## config.mk

```make
export PLATFORM = asap7
export DESIGN_NAME = filter_drop_gate
export DESIGN_NICKNAME = d
export VERILOG_FILES = /design/src/rtl/filter_drop_gate.sv
export SDC_FILE = /design/constraint.sdc
export NUM_CORES = 1
export LEC_CHECK = 0
export ABC_AREA = 0
export BUFFER_PORTS_ARGS = -buffer_cell BUFx4_ASAP7_75t_R
export CELL_PAD_IN_SITES_DETAIL_PLACEMENT = 0
export CELL_PAD_IN_SITES_GLOBAL_PLACEMENT = 1
export CORE_AREA = 1 1 30.3 30.5
export CORNER = TC
export CTS_CLUSTER_SIZE = 8
export DETAILED_ROUTE_END_ITERATION = 10
export DIE_AREA = 0 0 31.3 31.5
export PLACE_DENSITY_LB_ADDON = 0.2
export SETUP_SLACK_MARGIN = 40.0
export SYNTH_ARGS = -nofsm -noshare
export SYNTH_HDL_FRONTEND = slang
export SYNTH_SLANG_ARGS = --single-unit
```

## constraint.sdc

```tcl
# times in ps, capacitances in fF
create_clock -name axi_aclk -period 870 [get_ports axi_aclk]
set_clock_uncertainty 10 [all_clocks]
set_input_delay 217.5 -clock axi_aclk [delete_from_list [all_inputs] [get_ports axi_aclk]]
set_output_delay 217.5 -clock axi_aclk [all_outputs]
set_load 1 [all_outputs]
```

## src/rtl/filter_drop_gate.sv

```systemverilog
// Drop gate behind a packet filter: forwards or discards whole AXI-Stream packets based on
// the tuser drop flag of the first beat. Define FILTER_DROP_GATE_STATS_EN to build pass/drop counters.
module filter_drop_gate #(
    parameter int C_M_AXIS_DATA_WIDTH  = 256,
    parameter int C_S_AXIS_DATA_WIDTH  = 256,
    parameter int C_M_AXIS_TUSER_WIDTH = 128,
    parameter int C_S_AXIS_TUSER_WIDTH = 128,
    parameter int DROP_BIT             = 32
) (
    input  logic                              axi_aclk,
    input  logic                              axi_reset,
    input  logic [C_S_AXIS_DATA_WIDTH-1:0]    s_axis_tdata,
    input  logic [C_S_AXIS_DATA_WIDTH/8-1:0]  s_axis_tstrb,
    input  logic [C_S_AXIS_TUSER_WIDTH-1:0]   s_axis_tuser,
    input  logic                              s_axis_tvalid,
    output logic                              s_axis_tready,
    input  logic                              s_axis_tlast,
    output logic [C_M_AXIS_DATA_WIDTH-1:0]    m_axis_tdata,
    output logic [C_M_AXIS_DATA_WIDTH/8-1:0]  m_axis_tstrb,
    output logic [C_M_AXIS_TUSER_WIDTH-1:0]   m_axis_tuser,
    output logic                              m_axis_tvalid,
    input  logic                              m_axis_tready,
    output logic                              m_axis_tlast,
    input  logic                              gate_en,
    output logic [31:0]                       pass_count,
    output logic [31:0]                       drop_count
);

    typedef enum logic [1:0] {
        ST_IDLE = 2'd0,
        ST_PASS = 2'd1,
        ST_DROP = 2'd2
    } state_t;

    state_t state_q, state_d;

    logic [C_M_AXIS_DATA_WIDTH-1:0]   tdata_q, tdata_d;
    logic [C_M_AXIS_DATA_WIDTH/8-1:0] tstrb_q, tstrb_d;
    logic [C_M_AXIS_TUSER_WIDTH-1:0]  tuser_q, tuser_d;
    logic                             tvalid_q, tvalid_d;
    logic                             tlast_q, tlast_d;

    logic accept;
    logic drop_first;
    logic load;

    // A dropping packet never needs the output register, so it drains even while egress stalls.
    assign s_axis_tready = !axi_reset &&
                           ((state_q == ST_DROP) || !tvalid_q || m_axis_tready);
    assign accept        = s_axis_tvalid && s_axis_tready;
    assign drop_first    = gate_en && s_axis_tuser[DROP_BIT];

    always_comb begin
        state_d  = state_q;
        tvalid_d = tvalid_q && !m_axis_tready;
        tdata_d  = tdata_q;
        tstrb_d  = tstrb_q;
        tuser_d  = tuser_q;
        tlast_d  = tlast_q;
        load     = 1'b0;

        case (state_q)
            ST_IDLE: begin
                if (accept) begin
                    if (drop_first) begin
                        state_d = s_axis_tlast ? ST_IDLE : ST_DROP;
                    end else begin
                        load    = 1'b1;
                        state_d = s_axis_tlast ? ST_IDLE : ST_PASS;
                    end
                end
            end
            ST_PASS: begin
                if (accept) begin
                    load = 1'b1;
                    if (s_axis_tlast) begin
                        state_d = ST_IDLE;
                    end
                end
            end
            ST_DROP: begin
                if (accept && s_axis_tlast) begin
                    state_d = ST_IDLE;
                end
            end
            default: begin
                state_d = ST_IDLE;
            end
        endcase

        if (load) begin
            tvalid_d = 1'b1;
            tdata_d  = s_axis_tdata;
            tstrb_d  = s_axis_tstrb;
            tuser_d  = s_axis_tuser;
            tlast_d  = s_axis_tlast;
        end
    end

    always_ff @(posedge axi_aclk) begin
        if (axi_reset) begin
            state_q  <= ST_IDLE;
            tvalid_q <= 1'b0;
            tdata_q  <= '0;
            tstrb_q  <= '0;
            tuser_q  <= '0;
            tlast_q  <= 1'b0;
        end else begin
            state_q  <= state_d;
            tvalid_q <= tvalid_d;
            tdata_q  <= tdata_d;
            tstrb_q  <= tstrb_d;
            tuser_q  <= tuser_d;
            tlast_q  <= tlast_d;
        end
    end

    assign m_axis_tdata  = tdata_q;
    assign m_axis_tstrb  = tstrb_q;
    assign m_axis_tuser  = tuser_q;
    assign m_axis_tvalid = tvalid_q;
    assign m_axis_tlast  = tlast_q;

`ifdef FILTER_DROP_GATE_STATS_EN
    logic [31:0] pass_cnt_q, pass_cnt_d;
    logic [31:0] drop_cnt_q, drop_cnt_d;
    logic        pkt_end;

    // A packet is counted once, on its accepted tlast beat; counters wrap freely.
    always_comb begin
        pkt_end    = accept && s_axis_tlast;
        pass_cnt_d = pass_cnt_q;
        drop_cnt_d = drop_cnt_q;
        if (pkt_end && ((state_q == ST_PASS) || ((state_q == ST_IDLE) && !drop_first))) begin
            pass_cnt_d = pass_cnt_q + 32'd1;
        end
        if (pkt_end && ((state_q == ST_DROP) || ((state_q == ST_IDLE) && drop_first))) begin
            drop_cnt_d = drop_cnt_q + 32'd1;
        end
    end

    always_ff @(posedge axi_aclk) begin
        if (axi_reset) begin
            pass_cnt_q <= '0;
            drop_cnt_q <= '0;
        end else begin
            pass_cnt_q <= pass_cnt_d;
            drop_cnt_q <= drop_cnt_d;
        end
    end

    assign pass_count = pass_cnt_q;
    assign drop_count = drop_cnt_q;
`else
    assign pass_count = 32'd0;
    assign drop_count = 32'd0;
`endif

endmodule

```

## asap7_excerpts/config.mk

```make
# From asap7/config.mk (excerpt)
# The design's config.mk overrides what is set with ?=.
export DONT_USE_CELLS          = *x1p*_ASAP7* *xp*_ASAP7*
export DONT_USE_CELLS          += SDF* ICG*
export IO_PLACER_H             ?= M4
export IO_PLACER_V             ?= M5
export PLACE_DENSITY ?= 0.60
export MIN_ROUTING_LAYER       ?= M2
export MIN_CLK_ROUTING_LAYER   ?= M4
export MAX_ROUTING_LAYER       ?= M7
```

## asap7_excerpts/tech.lef

```lef
# From asap7/lef/asap7_tech_1x_201209.lef (excerpt)
LAYER M1
  TYPE ROUTING ;
  DIRECTION VERTICAL ;
  PITCH 0.036 ;
  WIDTH 0.018 ;
END M1
LAYER M2
  TYPE ROUTING ;
  DIRECTION HORIZONTAL ;
  WIDTH 0.018 ;
  PITCH 0.045 0.036 ;
END M2
LAYER M3
  TYPE ROUTING ;
  DIRECTION VERTICAL ;
  PITCH 0.036 ;
  WIDTH 0.018 ;
END M3
LAYER M4
  TYPE ROUTING ;
  DIRECTION HORIZONTAL ;
  PITCH 0.048 ;
  WIDTH 0.024 ;
END M4
LAYER M5
  TYPE ROUTING ;
  DIRECTION VERTICAL ;
  PITCH 0.048 ;
  WIDTH 0.024 ;
END M5
LAYER M6
  TYPE ROUTING ;
  DIRECTION HORIZONTAL ;
  PITCH 0.064 ;
  WIDTH 0.032 ;
END M6
LAYER M7
  TYPE ROUTING ;
  DIRECTION VERTICAL ;
  PITCH 0.064 ;
  WIDTH 0.032 ;
  TYPE ROUTING ;
  DIRECTION VERTICAL ;
END M7
# From asap7/lef/asap7sc7p5t_28_R_1x_220121a.lef (excerpt)
SITE asap7sc7p5t
  CLASS CORE ;
  SIZE 0.054 BY 0.270 ;
END asap7sc7p5t
```

## asap7_excerpts/setRC.tcl

```tcl
# From asap7/setRC.tcl (excerpt)
# kohm/um and fF/um, for estimates until the routed wires are extracted.
set_layer_rc -layer M2 -resistance 4.62311E-02 -capacitance 1.84542E-01
set_layer_rc -layer M3 -resistance 3.63251E-02 -capacitance 1.53955E-01
set_layer_rc -layer M4 -resistance 2.03083E-02 -capacitance 1.89434E-01
set_layer_rc -layer M5 -resistance 1.93005E-02 -capacitance 1.71593E-01
set_layer_rc -layer M6 -resistance 1.18619E-02 -capacitance 1.76146E-01
set_layer_rc -layer M7 -resistance 1.25311E-02 -capacitance 1.47030E-01
set_wire_rc -signal -resistance 3.23151E-02 -capacitance 1.73323E-01
set_wire_rc -clock -resistance 5.13971E-02 -capacitance 1.44549E-01
```

## asap7_excerpts/cells.lib

```liberty
/* Excerpt of the cell library that the flow read, with its values unchanged. It holds, for a
   selection of cell families, the type with the most total area after synthesis of the first run.
   Some cells of the worst setup path after layout of the first run are included. Some of that
   path's arcs have their delay table, in full. All files have the units and conditions of the
   first. Everything else is left out. */
/* asap7/lib/NLDM/asap7sc7p5t_INVBUF_RVT_TT_nldm_220122.lib.gz */
library (asap7sc7p5t_INVBUF_RVT_TT_nldm_211120) {
  delay_model : table_lookup;
  capacitive_load_unit (1,ff);
  leakage_power_unit : "1pW";
  time_unit : "1ps";
  voltage_unit : "1V";
  nom_temperature : 25;
  nom_voltage : 0.7;
  operating_conditions (PVT_0P7V_25C) {
    process : 1;
    temperature : 25;
    voltage : 0.7;
  }
  lu_table_template (delay_template_7x7_x1) {
    variable_1 : input_net_transition;
    variable_2 : total_output_net_capacitance;
  }
  cell (BUFx4_ASAP7_75t_R) {
    area : 0.10206;
    pin (Y) {
      direction : output;
      function : "A";
      timing () {
        related_pin : "A";
        timing_sense : positive_unate;
        timing_type : combinational;
        cell_rise (delay_template_7x7_x1) {
          index_1 ("5, 10, 20, 40, 80, 160, 320");
          index_2 ("2.88, 5.76, 11.52, 23.04, 46.08, 92.16, 184.32");
          values ( \
            "23.7587, 27.5835, 34.109, 46.0553, 69.2477, 115.287, 207.132", \
            "25.4088, 29.4016, 35.8348, 47.7925, 71.0026, 117.017, 208.998", \
            "28.9771, 32.7854, 39.2986, 51.2578, 74.4463, 120.468, 212.361", \
            "35.6106, 39.4194, 45.9622, 57.8366, 80.9503, 126.823, 218.753", \
            "45.6689, 49.6695, 56.3117, 68.2579, 91.2404, 137.248, 229.125", \
            "59.2667, 63.6185, 70.3686, 82.6114, 105.562, 151.419, 242.973", \
            "76.7032, 81.6944, 89.2514, 101.57, 124.54, 170.265, 262.29" \
          );
        }
      }
    }
    pin (A) {
      direction : input;
      capacitance : 0.538751;
    }
  }
  cell (INVx4_ASAP7_75t_R) {
    area : 0.08748;
    pin (Y) {
      direction : output;
      function : "!A";
      timing () {
        related_pin : "A";
        timing_sense : negative_unate;
        timing_type : combinational;
        cell_rise (delay_template_7x7_x1) {
          index_1 ("5, 10, 20, 40, 80, 160, 320");
          index_2 ("2.88, 5.76, 11.52, 23.04, 46.08, 92.16, 184.32");
          values ( \
            "6.55403, 9.49216, 15.3197, 26.7619, 49.6712, 95.5237, 187.193", \
            "8.37148, 11.3026, 17.0486, 28.6026, 51.5135, 97.305, 188.964", \
            "11.1416, 14.9496, 20.9625, 32.5006, 55.386, 101.008, 192.745", \
            "14.9641, 20.2065, 28.0286, 40.0879, 62.8896, 108.81, 200.505", \
            "20.1329, 27.3178, 38.2356, 54.0581, 77.8081, 123.72, 214.89", \
            "27.1464, 37.1948, 52.3909, 74.2495, 105.985, 154.366, 245.071", \
            "36.9191, 50.6586, 71.3231, 102.13, 146.419, 210.227, 306.471" \
          );
        }
      }
    }
    pin (A) {
      direction : input;
      capacitance : 2.33645;
    }
  }
}
/* asap7/lib/NLDM/asap7sc7p5t_OA_RVT_TT_nldm_211120.lib.gz */
library (asap7sc7p5t_OA_RVT_TT_nldm_211120) {
  cell (OA211x2_ASAP7_75t_R) {
    area : 0.11664;
    leakage_power () {
      value : 158.446;
    }
    pin (Y) {
      direction : output;
      function : "(A1 * B * C) + (A2 * B * C)";
    }
    pin (A1) {
      direction : input;
      capacitance : 0.488092;
    }
    pin (A2) {
      direction : input;
      capacitance : 0.516908;
    }
    pin (B) {
      direction : input;
      capacitance : 0.393812;
    }
    pin (C) {
      direction : input;
      capacitance : 0.404454;
    }
  }
}
/* asap7/lib/NLDM/asap7sc7p5t_SEQ_RVT_TT_nldm_220123.lib */
library (asap7sc7p5t_SEQ_RVT_TT_nldm_220123) {
  cell (DFFHQNx1_ASAP7_75t_R) {
    area : 0.2916;
    leakage_power () {
      value : 229.737;
    }
    pin (QN) {
      direction : output;
      function : "IQN";
    }
    pin (CLK) {
      direction : input;
      capacitance : 0.474736;
    }
    pin (D) {
      direction : input;
      capacitance : 0.558822;
    }
    ff (IQN,IQNN) {
      clocked_on : "CLK";
      next_state : "!D";
    }
  }
}
/* asap7/lib/NLDM/asap7sc7p5t_SIMPLE_RVT_TT_nldm_211120.lib.gz */
library (asap7sc7p5t_SIMPLE_RVT_TT_nldm_211120) {
  lu_table_template (delay_template_7x7_x1) {
    variable_1 : input_net_transition;
    variable_2 : total_output_net_capacitance;
  }
  cell (AND2x2_ASAP7_75t_R) {
    area : 0.08748;
    pin (Y) {
      direction : output;
      function : "(A * B)";
      timing () {
        related_pin : "A";
        timing_sense : positive_unate;
        timing_type : combinational;
        cell_rise (delay_template_7x7_x1) {
          index_1 ("5, 10, 20, 40, 80, 160, 320");
          index_2 ("1.44, 2.88, 5.76, 11.52, 23.04, 46.08, 92.16");
          values ( \
            "19.6216, 23.2398, 29.5261, 41.2692, 64.2117, 109.877, 201.055", \
            "20.8447, 24.452, 30.7625, 42.4974, 65.4453, 111.108, 202.296", \
            "23.1758, 26.7769, 33.0713, 44.8158, 67.7661, 113.436, 204.627", \
            "27.0086, 30.6699, 37.0588, 48.8393, 71.7961, 117.465, 208.665", \
            "32.5151, 36.3332, 42.7729, 54.6231, 77.6868, 123.309, 214.527", \
            "39.8193, 43.8073, 50.371, 62.3047, 85.3801, 131.204, 222.435", \
            "48.5292, 52.9211, 59.8554, 71.9447, 95.0165, 140.764, 232.079" \
          );
        }
      }
    }
    pin (A) {
      direction : input;
      capacitance : 0.483326;
    }
    pin (B) {
      direction : input;
      capacitance : 0.526322;
    }
  }
  cell (NAND2x1_ASAP7_75t_R) {
    area : 0.08748;
    leakage_power () {
      value : 91.2355;
    }
    pin (Y) {
      direction : output;
      function : "(!A) + (!B)";
    }
    pin (A) {
      direction : input;
      capacitance : 0.990183;
    }
    pin (B) {
      direction : input;
      capacitance : 0.990331;
    }
  }
}
```

Use of the excerpt's cells after synthesis of the first run
cells by type
  cell                           number  area of all instances (um^2)
  DFFHQNx1                       420     122.472
  OA211x2                        416     48.522
  NAND2x1                        416     36.392
  AND2x2                         1       0.087
  types not in the excerpt (20)  646     39.381
  total                          1899    246.854

Cell delays on the worst setup path of the routed design of the first run
Extracted parasitics: loads include the wires, and delays are computed at the effective capacitance, not at the whole load.

start of the path
  path kind = input to output
  input arrival = 217.5 ps

arc by arc
  cell    arc     transitions   wire delay to the input (ps)  input slew (ps)  load (fF)  cell delay (ps)
  BUFx4   A to Y  fall to fall  0.2                           0.5              6.65       28.9
  INVx4   A to Y  fall to rise  0.7                           20.4             77.93      62.7
  AND2x2  A to Y  rise to rise  21.0                          207.1            0.83       40.6
  BUFx4   A to Y  rise to rise  0.1                           13.7             1.22       24.4

at the end point
  arrival = 396.2 ps
  data required time = 642.5 ps
  path slack = 246.3 ps

==> results.json, run 1 <==
{
  "rows": 108,
  "p_leak_uw": 0.345,
  "ant_nets": 0,
  "syn_avg_cell_area_sq_um": 0.130,
  "grt_max_degree": 180,
  "yosys.area_share.adder_pct": 0,
  "synth-seq-cells": 420,
  "cts_root_buf": "BUFx8",
  "first_pass_iters": 4,
  "initial_core_util_pct": 28.9,
  "num_vias": 19003,
  "grt_pass1_wl_microns": 11000,
  "setup_viol": 0,
  "clkLatencyLatePin_ps": 105,
  "slew_violations": 0,
  "hold_viol_final": 0,
  "ys_types": 24,
  "die_y_microns": 31.5,
  "synth_cells": 1899,
  "worstSetupPathType": "in2out",
  "ys_seq_area_share_pct": 49.6,
  "slowest_delay_ps": 63,
  "layout_commonest_cell": "BUFx4",
  "die_area_sq_um": 986,
  "numCtsBuffers": 58,
  "grt-ovfl-total": 0,
  "worst_path_most_repeated_cell": "BUFx4",
  "ys.warnings.count": 1,
  "yosys.area.top_type": "DFFHQNx1",
  "first_global_vias": 18189,
  "ctsResizeCount": 0,
  "hold_path.class": "reg2reg",
  "crit_required_ps": 643,
  "core_sq_um": 853,
  "clkTransAtPathRegs_ps": 10,
  "cts_setup_buffers": 0,
  "drcViolationCount": 0,
  "rsz0062_at_grt": "no",
  "whs_ps": 56.5,
  "ctsHoldBuffers": 0,
  "cp-end-kind": "primary output",
  "synth_comb_area_leader": "compound AO/OA/AOI/OAI gates",
  "synth_compound_area_share_pct": 20.0,
  "power_density_nw_per_um2": 4730,
  "die_w_microns": 31.3,
  "maxCapViolations": 0,
  "cts_tree": "built",
  "antennaDiodeCount": 0,
  "io_pins": 905,
  "area.growth.synth_to_final_pct": 40.2,
  "vias_per_cell": 6.44,
  "cp_slowest_cell": "INVx4",
  "arrival_ps": 396,
  "drt-wirelength-per-cell_microns": 2.63,
  "crit_fanout": 126,
  "synthSimpleGateAreaFrac_pct": 15.2,
  "ctsLongestPathBuffers": 3,
  "clock-sinks": 420,
  "drt-initial-drc-count": 467,
  "final_cell_mix": "840 x BUFx4, 423 x INVx1, 420 x DFFHQNx1",
  "finalCritPeriodShare_pct": 71.7,
  "startpoint_type": "input pin",
  "fmax_mhz": 1600,
  "path_cells": "BUFx4, INVx4, AND2x2, BUFx4",
  "ir_drop_uv": 1930,
  "port_buffers": 840,
  "ys_top_cells_by_area": "DFFHQNx1 50%, OA211x2 20%, NAND2x1 15%",
  "tns_ps": 0,
  "ctsHtreeMaxLevel": 2,
  "dpl.hpwl_microns": 5910,
  "layout_min_cycle_time_ps": 624,
  "synth.cell_area_sq_um": 247,
  "final_layout_size_suffix_gt1_share_pct": 50.1,
  "status": "completed",
  "synthXorXnorAreaFrac_pct": 0,
  "gp_congestion": 0.581,
  "totalWireLength_microns": 7760,
  "synth_top_area_share_pct": 49.6,
  "worst_slew_pin_slew_ps": 233,
  "fin_nets": 3100,
  "maxSlewHeadroom_pct": 27.1,
  "grt.total_usage_pct": 9.10
}
[sequential cells by signal, indices dropped and copies added (netlist names)]
signal         flops
state_q            2
m_axis_tuser     128
m_axis_tlast       1
m_axis_tstrb      32
m_axis_tvalid      1
m_axis_tdata     256
[power by group]
| part | switching [uW] | leakage [uW] | internal (uW) | total [uW] |
|---|---|---|---|---|
| clock | 246 | 0.0299 | 457 | 703 |
| sequential | 29.0 | 0.0942 | 634 | 663 |
| combinational | 102 | 0.221 | 170 | 272 |
[area by class of cell]
type / instances / area (sq um)
sequential: 420 / 122
inverter: 424 / 18.6
clock buffer: 61 / 18.8
timing repair buffer: 859 / 88.4
fill: 4226 / 507
multi-input combinational: 851 / 86.9
clock inverter: 1 / 0.0729
tie: 64 / 2.80
tap: 271 / 7.90
[metrics by stage]
| stage | worst slack (ps) | util, % | area (sq um) | power, uW | cells |
|---|---|---|---|---|---|
| CTS | 238 | 40.5 | 346 | 1650 | 2950 |
| detailed placement | 239 | 38.3 | 327 | 948 | 2888 |
| global placement | 240 | 38.3 | 327 | 948 | 2888 |
| finish | 246 | 40.5 | 346 | 1640 | 2951 |
| global route | 231 | 40.5 | 346 | 1690 | 2951 |
| floorplan | 325 | - | 250 | 822 | 1962 |
[layer usage]
layer	up-vias	share of wire [%]	routed length (microns)	global-route usage, %
M1	7417	-	-	-
M2	9497	33	2560	17.3
M3	1421	37	2870	14.5
M4	664	16	1230	6.85
M5	4	14	1090	7.42
M6	0	0	0	0
M7	-	0	0	0
[worst max-delay path, delay by kind of cell]
family	cells	cell delay, ps
buffers and inverters	3	116
AND/OR/NAND/NOR	1	41
[cells in the mapped netlist, drive strengths merged]
library cell and number:
AO21 2, AND4 1, OR5 1, TIELO 1, AOI21 3, AND3 1
OR3 2, INV 424, BUF 203, AO221 1, NOR2 2, OA211 416
NAND3 1, AND2 1, OAI21 1, DFFHQN 420, OA21 1, AND5 1
NAND2 416, OR2 1
[path summary, 6_finish.rpt]
path,from,end,slack (ps),depth (start not counted)
min reg2reg,state_q[0]$_SDFFE_PP0P_,state_q[0]$_SDFFE_PP0P_,56,1
min,state_q[0]$_SDFFE_PP0P_,state_q[0]$_SDFFE_PP0P_,56,1
max reg2reg,state_q[0]$_SDFFE_PP0P_,m_axis_tdata[38]$_SDFFE_PP0P_,407,5
max,axi_reset,s_axis_tready,246,4
[logic make-up after synthesis]
| kind of cell | after synthesis |
|---|---|
| compound gates | 424 |
| buf+inv | 627 |
| flops | 420 |
| other cells | 1 |
| simple gates | 427 |
No activity file was read; power rests on OpenSTA's default activity.
==> run 2, diff against run 1 <==
--- a/config.mk
+++ b/config.mk
@@ -9,11 +9,11 @@
 export BUFFER_PORTS_ARGS = -buffer_cell BUFx4_ASAP7_75t_R
 export CELL_PAD_IN_SITES_DETAIL_PLACEMENT = 0
 export CELL_PAD_IN_SITES_GLOBAL_PLACEMENT = 1
-export CORE_AREA = 1 1 30.3 30.5
+export CORE_AREA = 1 1 29.8 30
 export CORNER = TC
 export CTS_CLUSTER_SIZE = 8
 export DETAILED_ROUTE_END_ITERATION = 10
-export DIE_AREA = 0 0 31.3 31.5
+export DIE_AREA = 0 0 30.8 31
 export PLACE_DENSITY_LB_ADDON = 0.2
 export SETUP_SLACK_MARGIN = 40.0
 export SYNTH_ARGS = -nofsm -noshare
==> constraint.sdc (replaced) <==
# times in ps, capacitances in fF
create_clock -name axi_aclk -period 635 [get_ports axi_aclk]
set_clock_uncertainty 10 [all_clocks]
set_input_delay 158.75 -clock axi_aclk [delete_from_list [all_inputs] [get_ports axi_aclk]]
set_output_delay 158.75 -clock axi_aclk [all_outputs]
set_load 1 [all_outputs]
==> results.json, run 2 (synthesis results as in run 1) <==
{
  "ctsLongestPathBuffers": 3,
  "whs_path_depth": 3,
  "largest_register_ffs": 256,
  "final_cell_mix": "840 x BUFx4, 423 x INVx1, 420 x DFFHQNx1",
  "maxCapViolations": 0,
  "r2r_cells": 5,
  "tns_ps": 0,
  "die_w_microns": 30.8,
  "power_density_nw_per_um2": 6470,
  "cts_tree": "built",
  "clkTransAtPathRegs_ps": 11,
  "grt.total_usage_pct": 9.39,
  "drt-wirelength-per-cell_microns": 2.61,
  "worstSetupPathType": "in2out",
  "timing.rr.end": "m_axis_tdata[184]$_SDFFE_PP0P_",
  "fin_nets": 3107,
  "initial_core_util_pct": 29.7,
  "maxSlewHeadroom_pct": 23.0,
  "cts_root_buf": "BUFx8",
  "crit_start": "axi_reset",
  "first_global_vias": 18173,
  "layout_min_cycle_time_ps": 486,
  "min-delay-start": "m_axis_tdata[230]$_SDFFE_PP0P_",
  "dr_wl_m4_microns": 1190,
  "drcViolationCount": 0,
  "grt_max_degree": 153,
  "status": "completed",
  "ctsHtreeMaxLevel": 2,
  "area.growth.synth_to_final_pct": 40.3,
  "totalWireLength_microns": 7710,
  "numCtsBuffers": 58,
  "crit_required_ps": 466,
  "worst_slew_pin_slew_ps": 246,
  "layout_commonest_cell": "BUFx4",
  "rrSetupSlack_ps": 212,
  "first_pass_iters": 5,
  "worst_path_most_repeated_cell": "BUFx4",
  "dr_wl_m3_microns": 2890,
  "rr_startpoint": "state_q[0]$_SDFFE_PP0P_",
  "gp_congestion": 0.596,
  "clock-sinks": 420,
  "ctsHoldBuffers": 0,
  "place_inst": 2892,
  "wl_m2_microns": 2580,
  "die_area_sq_um": 955,
  "finalCritPeriodShare_pct": 76.6,
  "antennaDiodeCount": 0,
  "top_layer": "M7",
  "rows": 107,
  "port_buffers": 840,
  "io_pins": 905,
  "slew_violations": 0,
  "ir_drop_uv": 2560,
  "hold_viol_final": 0,
  "startpoint_type": "input pin",
  "rsz0062_at_grt": "no",
  "whs_ps": 57.7,
  "cp_slowest_cell": "INVx4",
  "clkLatencyLatePin_ps": 101,
  "p_leak_uw": 0.345,
  "crit_fanout": 94,
  "grt-ovfl-total": 0,
  "final_layout_size_suffix_gt1_share_pct": 50.2,
  "vias_per_cell": 6.42,
  "path_cells": "BUFx4, INVx4, AND2x2, BUFx4",
  "hold_path.class": "reg2reg",
  "core_sq_um": 830,
  "power.total_uw": 2240,
  "die_y_microns": 31,
  "drt-initial-drc-count": 471,
  "setup_viol": 0,
  "holdPathEnd": "m_axis_tdata[230]$_SDFFE_PP0P_",
  "cp-end-kind": "primary output",
  "cts_setup_buffers": 0,
  "ant_nets": 0,
  "slowest_delay_ps": 58,
  "ctsResizeCount": 0,
  "fmax_mhz": 2060,
  "stdcell_count": 2955,
  "dpl.hpwl_microns": 5900,
  "arrival_ps": 317,
  "num_vias": 18978,
  "grt_pass1_wl_microns": 11100
}
run 2: cell types whose count changed in the layout (fill, tap and decap cells not counted):
cell,previous run,this run
BUFx3,10,17
BUFx10,4,2
BUFx6f,4,6
run 2: report_power, final:
group	leakage, uW	internal [uW]	switching (uW)	total, uW
Clock	0.0299	626	335	961
Combinational	0.221	233	140	373
Sequential	0.0942	868	40.0	908
run 2: cell type report:
type | count | area (sq um)
repair buffers | 866 | 88.9
fillers | 4104 | 484
inverters | 424 | 18.6
clock inverters | 1 | 0.0729
multi-input cells | 851 | 86.9
flip-flops and latches | 420 | 122
clock buffers | 61 | 18.8
well taps | 268 | 7.81
tie cells | 64 | 2.80
run 2: worst max-delay path by stage:
stage                                endpoint  slack, ps  cells after the start
6_report                        s_axis_tready        149                      4
5_1_grt                         s_axis_tready        136                      4
4_1_cts                         s_axis_tready        148                      4
3_5_place_dp    m_axis_tuser[46]$_SDFFE_PP0P_        138                      6
3_3_place_gp   m_axis_tuser[102]$_SDFFE_PP0P_        139                      6
2_1_floorplan                   s_axis_tready        207                      4
run 2: metal layers:
layer	GRT usage, %	vias up
M5	7.51	2
M7	0	-
M2	17.8	9465
M3	14.9	1418
M4	7.23	660
M6	0	2
M1	-	7431
run 2: critical path, delay by kind of cell:
family / cells / cell delay, ps
buffers and inverters: 3 / 111
and+or+nand+nor: 1 / 37
run 2: through the flow:
stage / setup slack [ps] / util [%] / area [sq um]
floorplan: 207 / - / 250
global placement: 139 / 39.4 / 327
detailed placement: 138 / 39.4 / 327
CTS: 148 / 41.7 / 346
global route: 136 / 41.7 / 346
finish: 149 / 41.7 / 346
==> run 3, diff against run 2 <==
--- a/config.mk
+++ b/config.mk
@@ -5,15 +5,15 @@
 export SDC_FILE = /design/constraint.sdc
 export NUM_CORES = 1
 export LEC_CHECK = 0
-export ABC_AREA = 0
+export ABC_AREA = 1
 export BUFFER_PORTS_ARGS = -buffer_cell BUFx4_ASAP7_75t_R
 export CELL_PAD_IN_SITES_DETAIL_PLACEMENT = 0
 export CELL_PAD_IN_SITES_GLOBAL_PLACEMENT = 1
-export CORE_AREA = 1 1 29.8 30
+export CORE_MARGIN = 1
+export CORE_UTILIZATION = 34
 export CORNER = TC
 export CTS_CLUSTER_SIZE = 8
 export DETAILED_ROUTE_END_ITERATION = 10
-export DIE_AREA = 0 0 30.8 31
 export PLACE_DENSITY_LB_ADDON = 0.2
 export SETUP_SLACK_MARGIN = 40.0
 export SYNTH_ARGS = -nofsm -noshare
==> constraint.sdc (replaced) <==
# times in ps, capacitances in fF
create_clock -name axi_aclk -period 410 [get_ports axi_aclk]
set_clock_uncertainty 10 [all_clocks]
set_input_delay 102.5 -clock axi_aclk [delete_from_list [all_inputs] [get_ports axi_aclk]]
set_output_delay 102.5 -clock axi_aclk [all_outputs]
set_load 1 [all_outputs]
==> results.json, run 3 <==
{
  "clkLatencyLatePin_ps": 102,
  "synth.cell_area_sq_um": 288,
  "grt_pass1_wl_microns": 11700,
  "p_leak_uw": 0.370,
  "numCtsBuffers": 58,
  "initial_core_util_pct": 34.3,
  "startpoint_type": "flop",
  "gp_congestion": 0.597,
  "layout_min_cycle_time_ps": 353,
  "rrSetupSlack_ps": 63,
  "synth_top_area_share_pct": 42.5,
  "whs_ps": 10.9,
  "holdPathEnd": "state_q[1]$_SDFFE_PP0P_",
  "grt_max_degree": 94,
  "final_cell_mix": "840 x BUFx4, 425 x INVx1, 420 x OAI21x1, 420 x DFFHQNx1, 418 x AND2x2",
  "port_buffers": 840,
  "dr_wl_m4_microns": 1280,
  "syn_avg_cell_area_sq_um": 0.124,
  "drt-initial-drc-count": 271,
  "ant_nets": 0,
  "fmax_mhz": 2840,
  "crit_required_ps": 298,
  "first_global_vias": 20252,
  "grt-ovfl-total": 0,
  "whs_path_depth": 2,
  "worstSetupPathType": "reg2out",
  "ir_drop_uv": 3840,
  "yosys.area.top_type": "DFFHQNx1",
  "ys_types": 20,
  "ys_top_cells_by_area": "DFFHQNx1 42%, OAI21x1 17%, AND2x2 13%",
  "fin_nets": 3546,
  "rows": 107,
  "hold_viol_final": 0,
  "vias_per_cell": 6.04,
  "rsz0062_at_grt": "no",
  "synthFlopType": "DFFHQNx1",
  "rr_startpoint": "state_q[0]$_SDFFE_PP0P_",
  "netlist_top_cells_count": "427 x INVx1, 420 x DFFHQNx1, 420 x OAI21x1",
  "cp-end-kind": "primary output",
  "async_reset_ff_share_pct": 0,
  "core_sq_um": 839,
  "die_area_sq_um": 968,
  "layout_commonest_cell": "BUFx4",
  "slew_violations": 0,
  "worst_slew_pin_slew_ps": 239,
  "synth_most_common_cell": "INVx1",
  "min-delay-start": "axi_reset",
  "setup_viol": 0,
  "grt.total_usage_pct": 9.74,
  "synth-seq-cells": 420,
  "crit_fanout": 3,
  "die_y_microns": 31.1,
  "hold_path.class": "in2reg",
  "status": "completed",
  "drt-wirelength-per-cell_microns": 2.37,
  "drcViolationCount": 0,
  "finalCritPeriodShare_pct": 86.0,
  "dr_wl_m3_microns": 3130,
  "num_vias": 20496,
  "largest_register_ffs": 256,
  "cts_tree": "built",
  "wl_m2_microns": 2650,
  "clkTransAtPathRegs_ps": 11,
  "timing.rr.end": "m_axis_tdata[51]$_SDFFE_PP0P_",
  "tns_ps": 0,
  "first_pass_iters": 4,
  "ctsHtreeMaxLevel": 2,
  "r2r_cells": 10,
  "synth_cells": 2324,
  "maxCapViolations": 0,
  "antennaDiodeCount": 0,
  "clock-sinks": 420,
  "arrival_ps": 240,
  "fin_util_pct": 46.1,
  "dpl.hpwl_microns": 6440,
  "ys_seq_area_share_pct": 42.5,
  "power_density_nw_per_um2": 9400,
  "cts_root_buf": "BUFx8",
  "final_layout_size_suffix_gt1_share_pct": 44.4,
  "ctsLongestPathBuffers": 3,
  "maxSlewHeadroom_pct": 25.2,
  "io_pins": 905,
  "area.growth.synth_to_final_pct": 34.4,
  "ys.warnings.count": 1,
  "totalWireLength_microns": 8030,
  "die_w_microns": 31.1
}
run 3: changes by cell type after synthesis, sizes merged, moves of 4 or more:
cell / change
AND2: +417
INV: +4
NAND2: -412
NOR2: +420
OA211: -416
OAI21: +419
run 3: logic make-up after synthesis:
family                 Yosys count  synth area share [%]
AO/OA/AOI/OAI                  426                  17.2
AND/OR/NAND/NOR                847                  26.2
flip-flops                     420                  42.5
other                            1                0.0152
buffers and inverters          630                  14.1
run 3: worst max path at each step:
stage,start,endpoint
final,state_q[0]$_SDFFE_PP0P_,s_axis_tready
after floorplan,m_axis_tready,m_axis_tstrb[12]$_SDFFE_PP0P_
after global placement,m_axis_tready,m_axis_tdata[238]$_SDFFE_PP0P_
after CTS,state_q[0]$_SDFFE_PP0P_,s_axis_tready
after detailed placement,m_axis_tready,m_axis_tdata[249]$_SDFFE_PP0P_
after global routing,state_q[0]$_SDFFE_PP0P_,s_axis_tready
run 3: critical path, stage by stage, from the launching register on:
cell      delay (ps)
DFFHQNx1          56
INVx2             18
NOR2x2            15
INVx2             10
AOI21x1            9
BUFx4             28
run 3: report_power, final:
group,switching (uW),leakage [uW],internal [uW],total [uW]
registers,45.0,0.0942,1340,1390
logic,327,0.246,431,759
clock network,521,0.0299,969,1490
run 3: cell type report:
type | instances | area [sq um]
Sequential cell | 420 | 122
Tap cell | 268 | 7.81
Timing Repair Buffer | 879 | 91.3
Multi-Input combinational cell | 1273 | 125
Tie cell | 64 | 2.80
Fill cell | 4302 | 452
Clock buffer | 61 | 18.8
Inverter | 428 | 18.8
Clock inverter | 1 | 0.0729
run 3: repair_timing:
action / CTS / global route
hold endpoints to repair: 0 / 0
gates resized for setup: 0 / 1
hold buffers: 0 / 0
setup buffers: 3 / 2
setup endpoints to repair: 1 / 1
run 3: routing by layer:
metal  vias up  track usage, %  share of wire, %
M1        8306               -                 -
M3        1367            16.2                39
M5           2            6.64                12
M2       10154            18.6                33
M6           0               0                 0
M7           -               0                 0
M4         667            7.51                16
run 3: through the flow:
step	setup slack (ps)	power (uW)	std cells	instance area, sq um
3_3_place_gp	32.9	2170	3327	368
5_1_grt	41.5	3750	3394	387
6_report	57.4	3640	3394	387
2_1_floorplan	85.3	1890	2387	291
3_5_place_dp	31.8	2180	3327	368
4_1_cts	43.4	3660	3392	387
